<file path="config.mk">
export PLATFORM = asap7
export DESIGN_NAME = anffl_tex_color_unpacker
export DESIGN_NICKNAME = d
export VERILOG_FILES = /design/src/rtl/anffl_tex_color_unpacker.sv
export SDC_FILE = /design/constraint.sdc
export NUM_CORES = 1
export LEC_CHECK = 0
export BUFFER_PORTS_ARGS = -buffer_cell BUFx2_ASAP7_75t_R
export CORE_ASPECT_RATIO = 1.75
export CORE_MARGIN = 2
export CORE_UTILIZATION = 50
export CORNER = BC
export DETAILED_ROUTE_END_ITERATION = 10
export MAX_ROUTING_LAYER = M5
export PLACE_DENSITY = 0.72
export SLEW_MARGIN = 30
export SYNTH_ARGS = -nofsm -noshare
export SYNTH_HDL_FRONTEND = slang
export SYNTH_SLANG_ARGS = --single-unit
</file>
<file path="constraint.sdc">
# times in ps, capacitances in fF
create_clock -name clk -period 769 [get_ports clk]
set_input_delay 76.9 -clock clk [delete_from_list [all_inputs] [get_ports clk]]
set_output_delay 76.9 -clock clk [all_outputs]
set_load 5 [all_outputs]
</file>
<file path="src/rtl/anffl_tex_color_unpacker.sv">
// anffl_tex_color_unpacker
//   Accepts one packed texel word at a time and emits its texels as 32-bit RGBA
//   colours, LANES texels per output beat, using valid/ready on both sides.
//
//   state | meaning
//   ------+------------------------------------------------------------
//   IDLE  | no word held; in_ready=1, out_valid=0
//   EMIT  | word held; presenting the beat that starts at texel pointer ptr
//
// Ports
//   clk, rst           rising-edge clock, asynchronous active-high reset
//   in_valid/in_ready  input word handshake
//   in_data            packed texel word, texel k at [k*bpp +: bpp]
//   in_format          5-bit format code
//   in_swap            swap R and B of every decoded texel of this word
//   out_valid/out_ready output beat handshake
//   out_rgba           lane i at [32i +: 32], {A,B,G,R}
//   out_mask           per-lane texel valid
//   out_last           final beat of the held word
//   out_err            held word has an unsupported format
module anffl_tex_color_unpacker #(
  parameter int DATA_W = 128,
  parameter int LANES  = 2
) (
  input  logic                  clk,
  input  logic                  rst,
  input  logic                  in_valid,
  output logic                  in_ready,
  input  logic [DATA_W-1:0]     in_data,
  input  logic [4:0]            in_format,
  input  logic                  in_swap,
  output logic                  out_valid,
  input  logic                  out_ready,
  output logic [LANES*32-1:0]   out_rgba,
  output logic [LANES-1:0]      out_mask,
  output logic                  out_last,
  output logic                  out_err
);

  localparam logic [4:0] FMT_RGB_24     = 5'b00000;
  localparam logic [4:0] FMT_RGBA_32    = 5'b00100;
  localparam logic [4:0] FMT_RGB_16     = 5'b00001;
  localparam logic [4:0] FMT_RGBA_16    = 5'b00101;
  localparam logic [4:0] FMT_RGB_15     = 5'b01001;
  localparam logic [4:0] FMT_RGBA_15_PT = 5'b01101;
  localparam logic [4:0] FMT_R_8        = 5'b10011;
  localparam logic [4:0] FMT_R_16       = 5'b10111;

  // Pointer must hold up to N + 2*LANES - 1 without wrapping.
  localparam int PW = $clog2(DATA_W/8 + 2*LANES) + 1;

  typedef enum logic {IDLE, EMIT} state_t;

  state_t            state;
  logic [DATA_W-1:0] word_q;
  logic [4:0]        fmt_q;
  logic              swap_q;
  logic [PW-1:0]     ptr;

  logic [5:0]        bpp;
  logic [PW-1:0]     n_tex;
  logic              fmt_err;
  logic [PW-1:0]     tex_idx;
  logic [31:0]       tex_bits;

  function automatic logic [31:0] decode(input logic [4:0] fmt,
                                         input logic [31:0] tx,
                                         input logic swap);
    logic [7:0] r, g, b, a;
    // Default is the error colour (magenta, opaque).
    r = 8'hFF;
    g = 8'h00;
    b = 8'hFF;
    a = 8'hFF;
    case (fmt)
      FMT_RGB_24: begin
        r = tx[7:0];
        g = tx[15:8];
        b = tx[23:16];
      end
      FMT_RGBA_32: begin
        r = tx[7:0];
        g = tx[15:8];
        b = tx[23:16];
        a = tx[31:24];
      end
      FMT_RGB_16: begin
        r = {tx[4:0],   tx[4:2]};
        g = {tx[10:5],  tx[10:9]};
        b = {tx[15:11], tx[15:13]};
      end
      FMT_RGBA_16: begin
        r = {tx[3:0],   tx[3:0]};
        g = {tx[7:4],   tx[7:4]};
        b = {tx[11:8],  tx[11:8]};
        a = {tx[15:12], tx[15:12]};
      end
      FMT_RGB_15, FMT_RGBA_15_PT: begin
        r = {tx[4:0],   tx[4:2]};
        g = {tx[9:5],   tx[9:7]};
        b = {tx[14:10], tx[14:12]};
        if (fmt == FMT_RGBA_15_PT) a = {8{tx[15]}};
      end
      FMT_R_8: begin
        r = tx[7:0];
        b = 8'h00;
      end
      FMT_R_16: begin
        r = tx[15:8];
        b = 8'h00;
      end
      default: ;
    endcase
    if (swap) {r, b} = {b, r};
    return {a, b, g, r};
  endfunction

  always_comb begin
    bpp     = 6'd0;
    n_tex   = PW'(1);
    fmt_err = 1'b0;
    case (fmt_q)
      FMT_RGB_24:  begin bpp = 6'd24; n_tex = PW'(DATA_W/24); end
      FMT_RGBA_32: begin bpp = 6'd32; n_tex = PW'(DATA_W/32); end
      FMT_RGB_16, FMT_RGBA_16, FMT_RGB_15, FMT_RGBA_15_PT, FMT_R_16: begin
        bpp   = 6'd16;
        n_tex = PW'(DATA_W/16);
      end
      FMT_R_8:     begin bpp = 6'd8;  n_tex = PW'(DATA_W/8);  end
      default:     fmt_err = 1'b1;
    endcase
  end

  assign out_valid = (state == EMIT);
  assign out_last  = out_valid && ((ptr + PW'(LANES)) >= n_tex);
  assign out_err   = out_valid && fmt_err;
  // A new word may enter on the same edge the last beat leaves.
  assign in_ready  = (state == IDLE) || (out_ready && out_last);

  // Error words have n_tex=1 and bpp=0, so lane 0 alone is unmasked and
  // decode() falls through to the error colour.
  always_comb begin
    out_rgba = '0;
    out_mask = '0;
    tex_idx  = '0;
    tex_bits = '0;
    for (int i = 0; i < LANES; i++) begin
      tex_idx  = ptr + PW'(i);
      tex_bits = 32'(word_q >> (int'(tex_idx) * int'(bpp)));
      if (out_valid && (tex_idx < n_tex)) begin
        out_mask[i]          = 1'b1;
        out_rgba[32*i +: 32] = decode(fmt_q, tex_bits, swap_q);
      end
    end
  end

  always_ff @(posedge clk or posedge rst) begin
    if (rst) begin
      state  <= IDLE;
      ptr    <= '0;
      word_q <= '0;
      fmt_q  <= '0;
      swap_q <= 1'b0;
    end else if (in_valid && in_ready) begin
      state  <= EMIT;
      ptr    <= '0;
      word_q <= in_data;
      fmt_q  <= in_format;
      swap_q <= in_swap;
    end else if (state == EMIT && out_ready) begin
      if (out_last) state <= IDLE;
      else          ptr   <= ptr + PW'(LANES);
    end
  end

endmodule

</file>
After elaboration in Yosys (flattened, before gate mapping)
Cells that the tools add are included.

storage, ports and cells
  register bits = 141
  output and inout port bits = 70
  bits in writable memories = 0
  memories kept = 0
  input port bits = 138
  latch bits = 0
  word-level logic and storage cells = 70
  memory bits (read-only) = 0

operators by class
  add/subtract/negate cells = 2
  reduce and logical (&&, ||, !) cells = 20
  multiplexer cells = 27
  equality and inequality tests = 8
  magnitude comparators = 3
  shift-type cells = 2
  bitwise gates (word level) = 1
  divide/modulo/power cells = 0
  $mul = 2

operators with widths
  kind                 number
  $shr 128x12->32      2
  $pmux 8 s4           4
  $pmux 8 s5           2
  $mux 32              2
  $mux 8               6
  $pmux 8 s3           2
  $mul 6x6->12         2
  $pmux 6 s4           1
  $pmux 5 s4           1
  $mux 6               3
  $lt 6x6->1           2
  $eq 5x3->1 const B   2
  $eq 5x4->1 const B   2
  $eq 5x5->1 const B   2
  $reduce_or 8->1      1
  $logic_and 1x1->1    7
  $add 6x1->6 const B  1
  $add 6x2->6 const B  1
  $ge 6x6->1           1
  $mux 1               6
  $reduce_or 2->1      3
  $reduce_or 3->1      2
  $eq 5x1->1 const B   1
  $logic_not 5->1      1
  other kinds (6)      8

Logic depth before layout (Yosys ltp)
Gate-level depths: netlist (run 1).

  depth after elaboration = 10
  depth in mapped cells = 24
  mapped depth without buffers = 16

Worst setup path after synthesis (run 1)
OpenSTA, ideal clock, no wires.

  path kind = reg-to-output
  start point = reg fmt_q[1]
  end point = out out_rgba[35]
  cell stages (with the launch flop) = 25
  data required time = 692.1 ps
  path slack = 165.9 ps
  data arrival time = 526.2 ps
  buffers on the path = 8
  path through = DFFASRHQNx1 > BUFx6f > AND3x1 > BUFx3 > OA21x2 > BUFx3 > AO221x1 > AO21x2 > BUFx3 > AND2x2 > BUFx3 > BUFx2 > AND4x1 > INVx1 > FAx1 > INVx1 > OA211x2 > OAI21x1 > BUFx3 > BUFx2 > NOR3x1 > OR4x1 > AO222x2 > OR3x1 > OA211x2

on the way
  cells in the longest elaborated chain, start to end = 8
  elaborated cells between the ends (all ways) = 24
  those cells by class = mul: 1; order compare: 1; eq/ne: 7; shift: 1; mux: 6; reduce/logical: 8

ends and longest elaborated chain
  element                                   line     source
  from (decl)                               56       logic [4:0] fmt_q;
  from (signal assigned)                    168      fmt_q <= in_format;
  $eq 5x4->1, or another cell as far along  75, 122
  $reduce_or 5->1                           122      case (fmt_q)
  $pmux 6 s4                                122
  $mul 6x6->12                              149      tex_bits = 32'(word_q >> (int'(tex_idx) * int'(bpp)));
  $shr 128x12->32                           149
  $pmux 8 s5 or $pmux 8 s4 (tied branches)  75       case (fmt)
  $mux 8                                    114      if (swap) {r, b} = {b, r};
  $mux 32 (*)                               150      if (out_valid && (tex_idx < n_tex)) begin
  to (decl)                                 34       output logic [LANES*32-1:0] out_rgba,

Every way passes the cells marked *; elsewhere a longest branch is shown, timed or not.

Final worst setup path (run 1)
  start point = reg ptr[1]
  end point = out out_rgba[36]

on the way
  cells in the longest elaborated chain, start to end = 6
  elaborated cells between the ends (all ways) = 9
  those cells by class = add/sub: 1; mul: 1; order compare: 1; shift: 1; mux: 4; reduce/logical: 1

ends and longest elaborated chain
  element                                   line  source
  from (decl)                               58    logic [PW-1:0] ptr;
  from (signal assigned)                    172   else ptr <= ptr + PW'(LANES);
  $add 6x1->6 (*)                           148   tex_idx = ptr + PW'(i);
  $mul 6x6->12                              149
  $shr 128x12->32                           149
  $pmux 8 s5 or $pmux 8 s4 (tied branches)  75
  $mux 8                                    114
  $mux 32 (*)                               150

Marked as above.

==> qor.yml, run 1 <==
run_status: "completed"
total_power_mw: 3.70
drive_gt1_frac: 0.437
hpwl_mm: 7.01
syn-cell-area_um2: 240
nNetsFinal: 2356
wl_mm: 8.89
worstPathCellList: "INVx1, OA211x2, AOI211x1, OR3x1, AND2x2, AND4x1, INVx1, FAx1, INVx1, OA211x2, OAI21x1, BUFx6f, OR2x2, OA21x2, AOI211x1, AO221x1, OA211x2, BUFx2"
tightestPinTransition_ps: 267
ys.flop_type: "DFFASRHQNx1"
combPwrFrac: 0.686
slowest_stage: "DFFASRHQNx1"
max_stage_delay_ps: 82
clock_power_share: 0.100
dr_total_vias: 22700
grt.total_usage: 0.195
critPathKind: "register to output pin"
p_int_mw: 1.92
cts_hold_buf: 0
async_reset_ff_frac: 1.00
switching_power_mw: 1.78
clock.fmax_ghz: 1.37
ctsHtreeMaxLevel: 4
cp_max_fo: 61
ys.warnings.count: 1
cp.arrival_ps: 654
firstDrtPassIters: 5
cts_buffers: 17
drtAntennaViolNets: 0
overflow: 0
top_usage_layer: "M3"
vias_per_cell: 9.32
initial_utilization: 0.509
synth-seq-cells: 140
synth_common_cells: "OA21x2 (240), AO21x1 (233), AND2x2 (205)"
hp-class: "primary input to register"
post_drt_wl_per_cell_um: 3.64
design_area_um2: 262
synth_largest_area_cell: "DFFASRHQNx1"
die_area_um2: 678
regArea_um2: 53.1
syn_avg_cell_area_um2: 0.118
synth_seq_area_share: 0.221
cts_root_buf: "BUFx8"
syn-instance-count: 2031
end_kind: "output pin"
p_leak_nw: 162
cp.required_ps: 692
grt_pass1_vias: 19300
cts.sinks: 140
drv_slew: 0
netlist_top_cells_area: "DFFASRHQNx1 (22%), OA21x2 (10%), AO21x1 (8.5%), AND2x2 (7.5%), NAND2x1 (7.0%)"
r2r_setup_slack_ps: 188
synth_top_area_frac: 0.221
cts_buffer_depth: 2
die_x_um: 20.6
rows: 106
gp_congestion: 0.898
synth_most_common_cell: "OA21x2"
final-hold-violation-count: 0
m2_usage: 0.294
min_period_over_period: 0.951
drv_cap: 0
cpLargestDelayFamily: "compound AO/OA/AOI/OAI gates"
clock_skew_ps: 9.64
setup_ws_ps: 37.9
cp-start-kind: "register"
dpl_worst_slack_ps: 130
peakVddDrop_uv: 8340
multi_input_area_um2: 169
cts_tree: "done"
fin_util: 0.556
min_period_ps: 731
synthDistinctLibCells: 48
core-area_um2: 471
postCtsResizedCells: 0
rsz0062_at_grt: "no"
die_h_um: 33.0
gr-usage-m3: 0.317
p_seq_frac: 0.214
tns_ps: 0
p_per_area_nw_per_um2: 14100
io_buffers: 207
syn_to_final_growth_pct: 9.13
relSlewSlack: 0.166
grt_max_degree: 144
swShare: 0.481
fillers: 2716
postCtsSetupBuffers: 0
use_m4: 0.0467
antennaDiodeCount: 0
drt_iter0_markers: 1190
grt_pass1_wl_mm: 12.6
clock_latency_ps: 66
drc: 0
place_area_um2: 255
setup_viol: 0
clk_pin_slew_ps: 13
critPathBufInv: 5
io_pins: 208
per-layer routing:
metal	part of all wire	wire, um
M7	0	0
M5	0.082	730
M3	0.49	4350
M6	0	0
M4	0.14	1280
M2	0.28	2530
cell families after synthesis:
| logic type | after synthesis | synth area share |
|---|---|---|
| compound gates | 868 | 0.413 |
| simple gates | 749 | 0.283 |
| buf+inv | 264 | 0.0765 |
| flops | 140 | 0.221 |
| xor+xnor | 7 | 0.00480 |
| fa+ha+maj | 2 | 0.00140 |
| other cells | 1 | 0.000182 |
power by group through the flow:
| stage | Combinational (mW) | Clock [mW] | Sequential, mW |
|---|---|---|---|
| after floorplan | 2.14 | 0 | 0.655 |
| after global placement | 2.47 | 0 | 0.780 |
| after detailed placement | 2.48 | 0 | 0.781 |
| after CTS | 2.49 | 0.376 | 0.776 |
| after global routing | 2.58 | 0.383 | 0.789 |
| final | 2.54 | 0.371 | 0.790 |
path summary, 6_finish.rpt:
check | to | cells after the start | startpoint
worst max-delay path | out_rgba[36] | 18 | ptr[1]
worst min-delay path | word_q[125] | 2 | in_data[125]
worst max register to register | word_q[100] | 13 | fmt_q[0]
worst min register to register | word_q[11] | 2 | word_q[11]
max in group asynchronous | ptr[2] | 3 | rst
min in group asynchronous | word_q[91] | 2 | rst
layout make-up:
cell class                 count  share of cell area
clock buffer                  24              0.0242
clock inverter                 8             0.00262
inverter                      52             0.00885
multi-input combinational   1626               0.644
sequential                   140               0.203
tap                          212              0.0236
tie                          140              0.0234
timing repair buffer         240              0.0708
metrics by stage:
step / hold slack, ps / std cells
after floorplan: 48.4 / 2170
after global placement: 55.0 / 2409
after detailed placement: 55.0 / 2409
after CTS: 17.2 / 2441
after global routing: 21.3 / 2442
final: 24.1 / 2442
registers in the layout (all words and copies together) (netlist names):
name       flops
word_q       128
fmt_q          5
ptr            5
out_valid      1
swap_q         1
worst register-to-register path, stage by stage, from the launching register on:
cell         delay [ps]
DFFASRHQNx1          82
AND3x1               30
BUFx3                32
OA21x2               50
BUFx3                51
AO21x1               41
MAJx2                27
AOI211x1             16
OAI22x1              19
AO21x1               29
NAND2x2              41
BUFx6f               83
NAND2x1              46
OA21x2               18
cells in the final DEF, fill, tap and decap left out, drive strengths merged, types with 6 or more instances in the layout:
master / count
OA21: 240
NAND2: 194
OAI22: 15
AO211: 9
AND5: 9
AOI21: 20
AND3: 60
OR2: 55
DFFASRHQN: 140
AO32: 16
AND2: 207
AO22: 15
OR4: 39
AND4: 25
NOR3: 7
XNOR2: 7
AO21: 235
OR3: 109
OAI21: 35
AOI211: 25
BUF: 264
INV: 60
OA211: 130
AOI221: 14
AOI22: 6
OA22: 34
AO221: 63
NOR2: 37
TIEHI: 140
(Power assumes the default switching activity.)
==> run 2, diff against run 1 <==
==> constraint.sdc (replaced) <==
# times in ps, capacitances in fF
create_clock -name clk -period 769 [get_ports clk]
set_input_delay 38.45 -clock clk [delete_from_list [all_inputs] [get_ports clk]]
set_output_delay 38.45 -clock clk [all_outputs]
set_load 5 [all_outputs]
==> qor.yml, run 2 (synthesis results as in run 1) <==
place_area_um2: 255  # about the same
r2r-end: "word_q[120]"
worstRegToRegCells: 15  # +2
switching_power_mw: 1.80  # +1.3%
grt.total_usage: 0.199  # +0.00372
max_stage_delay_ps: 82  # about the same
overflow: 0  # unchanged
slowest_stage: "DFFASRHQNx1"
tns_ps: 0  # unchanged
cp.arrival_ps: 702  # +48 ps
vias_per_cell: 8.85  # -5.0%
ctsHtreeMaxLevel: 4  # unchanged
drtAntennaViolNets: 0  # unchanged
dp.cells: 2408  # -0.042%
wl_m4_mm: 1.30  # +2.0%
die_x_um: 20.6  # unchanged
top_regs: "word_q: 128 flops, fmt_q: 5 flops, ptr: 5 flops"
cp.required_ps: 731  # +38 ps
cts_tree: "done"
p_per_area_nw_per_um2: 13300  # -6.0%
instances_no_fill: 2732  # +12%
run_status: "completed"
grt_pass1_wl_mm: 12.9  # +2.5%
cts.sinks: 140  # unchanged
end_kind: "output pin"
setup_viol: 0  # unchanged
final-hold-violation-count: 0  # unchanged
worst_hold_slack_ps: 0.607  # -23.5 ps
min_period_ps: 741  # +9.51 ps
die_area_um2: 678  # unchanged
final_common_cell: "BUFx2"
postCtsResizedCells: 0  # unchanged
tightestPinTransition_ps: 242  # -25.0 ps
startpoint: "fmt_q[0]"
cts_root_buf: "BUFx8"
worstPathCellList: "AND3x1, BUFx3, OA21x2, AO221x1, AO21x2, AND2x2, AND4x1, INVx1, FAx1, INVx1, OA211x2, OAI21x1, BUFx6f, OA21x2, AO32x1, NOR3x1, OR4x1, OA211x2, BUFx2"
drv_slew: 0  # unchanged
post_drt_wl_per_cell_um: 3.32  # -8.8%
largest_reg_flops: 128  # unchanged
r2r_setup_slack_ps: 171  # -17 ps
r2r-start: "fmt_q[0]"
p_int_mw: 1.96  # +2.1%
syn_to_final_growth_pct: 18.2
relSlewSlack: 0.244  # +0.0781
clock_power_share: 0.100  # about the same
p_seq_frac: 0.210  # -0.004
hp-class: "primary input to asynchronous set/reset pin"
hpwl_mm: 7.00  # -0.14%
nNetsFinal: 2646  # +12%
wl_mm: 9.07  # +2.0%
io_pins: 208  # unchanged
drive_gt1_frac: 0.502  # +0.0648
fin_util: 0.602  # +0.0459
rows: 106  # unchanged
cp_max_fo: 83  # +36%
cts_buffers: 17  # unchanged
drc: 0  # unchanged
drv_cap: 0  # unchanged
design_area_um2: 284  # +8.3%
top_register: "word_q"
clock_skew_ps: 12.7  # +3.07 ps
gp_congestion: 0.908  # +1.1%
dr_total_vias: 24200  # +6.3%
rsz0062_at_grt: "no"
die_h_um: 33.0  # unchanged
swShare: 0.479  # -0.00204
grt_max_degree: 144  # unchanged
clk_pin_slew_ps: 11  # about the same
critPathKind: "register to output pin"
combPwrFrac: 0.690  # +0.004
min_period_over_period: 0.963  # +0.0124
grt_pass1_vias: 20800  # +7.8%
clock_latency_ps: 69  # +3 ps
routed-wl-m3_mm: 4.35  # about the same
io_buffers: 207  # unchanged
core-area_um2: 471  # unchanged
cts_buffer_depth: 2  # unchanged
drt-m2-wl_mm: 2.55  # +0.91%
firstDrtPassIters: 6  # +1
peakVddDrop_uv: 8110  # -2.8%
mostFrequentLayoutCells: "BUFx2 (496), OA21x2 (240), AO21x1 (232)"
drt_iter0_markers: 902  # -24%
clock.fmax_ghz: 1.35  # -1.3%
p_leak_nw: 175  # +8.2%
cp-start-kind: "register"
initial_utilization: 0.509  # unchanged
antennaDiodeCount: 0  # unchanged
==> run 2: cell types whose count changed in the layout (fill, tap and decap cells not counted) <==
cell,change
INVx5,+4
BUFx6f,-1
INVx4,-2
BUFx16f,+2
INVx3,+1
BUFx2,+286
==> run 2: stage by stage <==
step	power, mW	worst slack [ps]
final	3.76	28.4
after global routing	3.82	22.2
after CTS	3.70	37.0
after detailed placement	3.26	119
after global placement	3.25	125
after floorplan	2.79	204
==> run 2: worst max path at each step <==
stage / end / slack [ps]
after floorplan: out_rgba[35] / 204
final: out_rgba[52] / 28
after detailed placement: out_rgba[36] / 119
after global routing: out_rgba[36] / 22
after CTS: out_rgba[36] / 37
after global placement: out_rgba[52] / 125
==> run 2: routing by layer <==
metal	global-route usage	vias to the layer above	share of wire
M5	0.0901	0	0.096
M3	0.316	2768	0.48
M6	-	0	0
M4	0.0429	472	0.14
M7	-	-	0
M1	-	8299	-
M2	0.299	12600	0.28
==> run 2: critical path: cells and delay by family (launching register included) <==
kind / cells / cell delay [ps]
simple gates: 5 / 153
fa+ha+maj: 1 / 17
flops: 1 / 82
buf+inv: 5 / 100
compound gates: 8 / 235
==> run 2: area by class of cell <==
type,count,area (um^2)
fill,2607,188
multi-input combinational,1626,169
sequential,140,53.1
timing repair buffer,530,40.1
tap,212,6.18
clock buffer,21,6.12
tie,140,6.12
inverter,52,2.32
clock inverter,11,0.991
==> run 2: power groups by stage <==
stage                     clock [mW]  combinational (mW)  sequential [mW]
after global placement             0                2.47            0.780
final                          0.377                2.60            0.791
after detailed placement           0                2.48            0.781
after CTS                      0.383                2.54            0.776
after floorplan                    0                2.14            0.655
after global routing           0.387                2.64            0.790
==> run 2: repair_timing <==
item	in CTS	in global routing
setup endpoints to repair	0	0
hold endpoints to repair	136	38
hold buffers	288	1
setup buffers	0	0
==> run 3, diff against run 2 <==
- CORE_ASPECT_RATIO: 1.75 -> 0.7
==> qor.yml, run 3 (synthesis results as in run 1) <==
setup_viol: 0  # unchanged
grt_pass1_wl_mm: 12.9  # +0.12%
swShare: 0.485  # +0.00580
critPathBufInv: 4  # -1
startpoint: "fmt_q[2]"
cp.required_ps: 731  # about the same
die_area_um2: 674  # -0.61%
drive_gt1_frac: 0.486  # -0.0159
multi_input_area_um2: 169  # unchanged
cts_buffer_depth: 2  # unchanged
hp-class: "primary input to register"
top_regs: "word_q: 128 flops, fmt_q: 5 flops, ptr: 5 flops"
p_int_mw: 1.94  # -1.2%
ctsHtreeMaxLevel: 4  # unchanged
dr_total_vias: 24200  # +0.18%
switching_power_mw: 1.82  # +1.2%
critical_path_depth: 18  # -1
cts_buffers: 17  # unchanged
grt_pass1_vias: 20600  # -1.3%
cp_max_fo: 70  # -16%
io_pins: 208  # unchanged
p_leak_nw: 170  # -2.9%
mostFrequentLayoutCells: "BUFx2 (430), OA21x2 (240), AO21x1 (232)"
min_period_ps: 727  # -13.7 ps
vias_per_cell: 9.28  # +4.9%
setup_ws_ps: 42.1  # +13.7 ps
clock_skew_ps: 21.0  # +8.25 ps
grt_max_degree: 88  # -39%
clock_power_share: 0.100  # about the same
hpwl_mm: 6.98  # -0.28%
max_stage_delay_ps: 82  # about the same
rows: 67  # -37%
worstPathCellList: "AND2x2, OA211x2, AOI211x1, OR3x1, AND2x2, AND4x1, INVx1, FAx1, INVx1, OA211x2, OAI21x1, BUFx6f, OR2x2, OA21x2, AOI211x1, AO221x1, OA211x2, BUFx2"
routed-wl-m3_mm: 3.98  # -8.4%
cp.arrival_ps: 688  # -14 ps
clk_pin_slew_ps: 11  # about the same
nNetsFinal: 2571  # -2.8%
post_drt_wl_per_cell_um: 3.53  # +6.3%
regArea_um2: 53.1  # unchanged
initial_utilization: 0.508  # -0.00154
slowest_stage: "DFFASRHQNx1"
postCtsSetupBuffers: 0  # unchanged
die_h_um: 22.3  # -32%
core-area_um2: 473  # +0.30%
p_seq_frac: 0.218  # +0.008
fillers: 2487  # -4.6%
overflow: 0  # unchanged
drc: 0  # unchanged
drt-m2-wl_mm: 2.79  # +9.3%
crit_top_cell: "OA211x2"
syn_to_final_growth_pct: 15.1
drt_iter0_markers: 1083  # +20%
cts.sinks: 140  # unchanged
combPwrFrac: 0.682  # -0.008
tightestPinTransition_ps: 222  # -19.6 ps
dpl_worst_slack_ps: 125  # +5.70 ps
gp_congestion: 0.837  # -7.8%
tns_ps: 0  # unchanged
min_period_over_period: 0.945  # -0.0178
total_power_mw: 3.76  # about the same
antennaDiodeCount: 0  # unchanged
cp-start-kind: "register"
r2r-end: "word_q[111]"
firstDrtPassIters: 5  # -1
p_per_area_nw_per_um2: 13600  # +2.6%
largest_reg_flops: 128  # unchanged
wl_mm: 9.21  # +1.5%
final-hold-violation-count: 0  # unchanged
rsz0062_at_grt: "no"
cp-endpoint: "out_rgba[52]"
peakVddDrop_uv: 3570  # -56%
end_kind: "output pin"
grt.total_usage: 0.203  # +0.00365
clock.fmax_ghz: 1.38  # +1.9%
die_x_um: 30.2  # +47%
drv_cap: 0  # unchanged
worst_hold_slack_ps: 1.63  # +1.02 ps
wl_m4_mm: 2.06  # +58%
r2r-start: "fmt_q[2]"
drtAntennaViolNets: 0  # unchanged
run_status: "completed"
clock_latency_ps: 74  # +5 ps
relSlewSlack: 0.306  # +0.0614
worstRegToRegCells: 12  # -3
top_register: "word_q"
cts_tree: "done"
r2r_setup_slack_ps: 158  # -12 ps
drv_slew: 0  # unchanged
cts_root_buf: "BUFx8"
cpLargestDelayFamily: "compound AO/OA/AOI/OAI gates"
final_common_cell: "BUFx2"
critPathKind: "register to output pin"
io_buffers: 207  # unchanged
-- run 3: timing repair --
item                      4_1_cts  5_1_grt
hold endpoints to repair      135       36
hold buffers                  219        3
resized for setup               0        0
-- run 3: area by class of cell --
type | count | share of cell area
tie | 140 | 0.0222
inverter | 52 | 0.00839
timing repair buffer | 455 | 0.124
sequential | 140 | 0.192
multi-input combinational | 1626 | 0.611
clock buffer | 22 | 0.0226
clock inverter | 7 | 0.00237
tap | 168 | 0.0177
-- run 3: worst min-delay path by stage --
stage	from	to	slack, ps	cells after the start
after floorplan	out_ready	ptr[1]	41	2
after global placement	in_data[41]	word_q[41]	55	2
after detailed placement	in_data[1]	word_q[1]	55	2
after CTS	in_data[103]	word_q[103]	1	3
after global routing	in_data[108]	word_q[108]	0.9	3
final	in_data[82]	word_q[82]	2	3
-- run 3: per-layer routing --
layer | global-route usage | vias to the layer above | part of all wire
M1 | - | 8146 | -
M2 | 0.350 | 12500 | 0.30
M3 | 0.280 | 3166 | 0.43
M4 | 0.0998 | 385 | 0.22
M5 | 0.0394 | 0 | 0.041
M6 | - | 0 | 0
M7 | - | - | 0
-- run 3: worst register-to-register path, stage by stage, from the launching register on --
cell         delay [ps]
DFFASRHQNx1          82
AND2x2               63
OA21x2               33
BUFx3                40
AO21x1               45
MAJx2                29
AOI211x1             14
OAI22x1              17
AO21x1               18
BUFx3                23
NAND2x2             133
BUFx6f               56
OA21x2               42
-- run 3: metrics by stage --
step / cells / cell area, um^2 / util
final: 2610 / 276 / 0.584
after global placement: 2357 / 253 / 0.534
after floorplan: 2170 / 246 / -
after CTS: 2605 / 275 / 0.583
after global routing: 2610 / 276 / 0.584
after detailed placement: 2357 / 253 / 0.534
-- run 3: power by group through the flow --
| stage | clock [mW] | sequential [mW] | combinational, mW |
|---|---|---|---|
| floorplan | 0 | 0.655 | 2.14 |
| global placement | 0 | 0.803 | 2.46 |
| detailed placement | 0 | 0.804 | 2.47 |
| CTS | 0.373 | 0.800 | 2.50 |
| global route | 0.382 | 0.815 | 2.61 |
| finish | 0.375 | 0.822 | 2.56 |
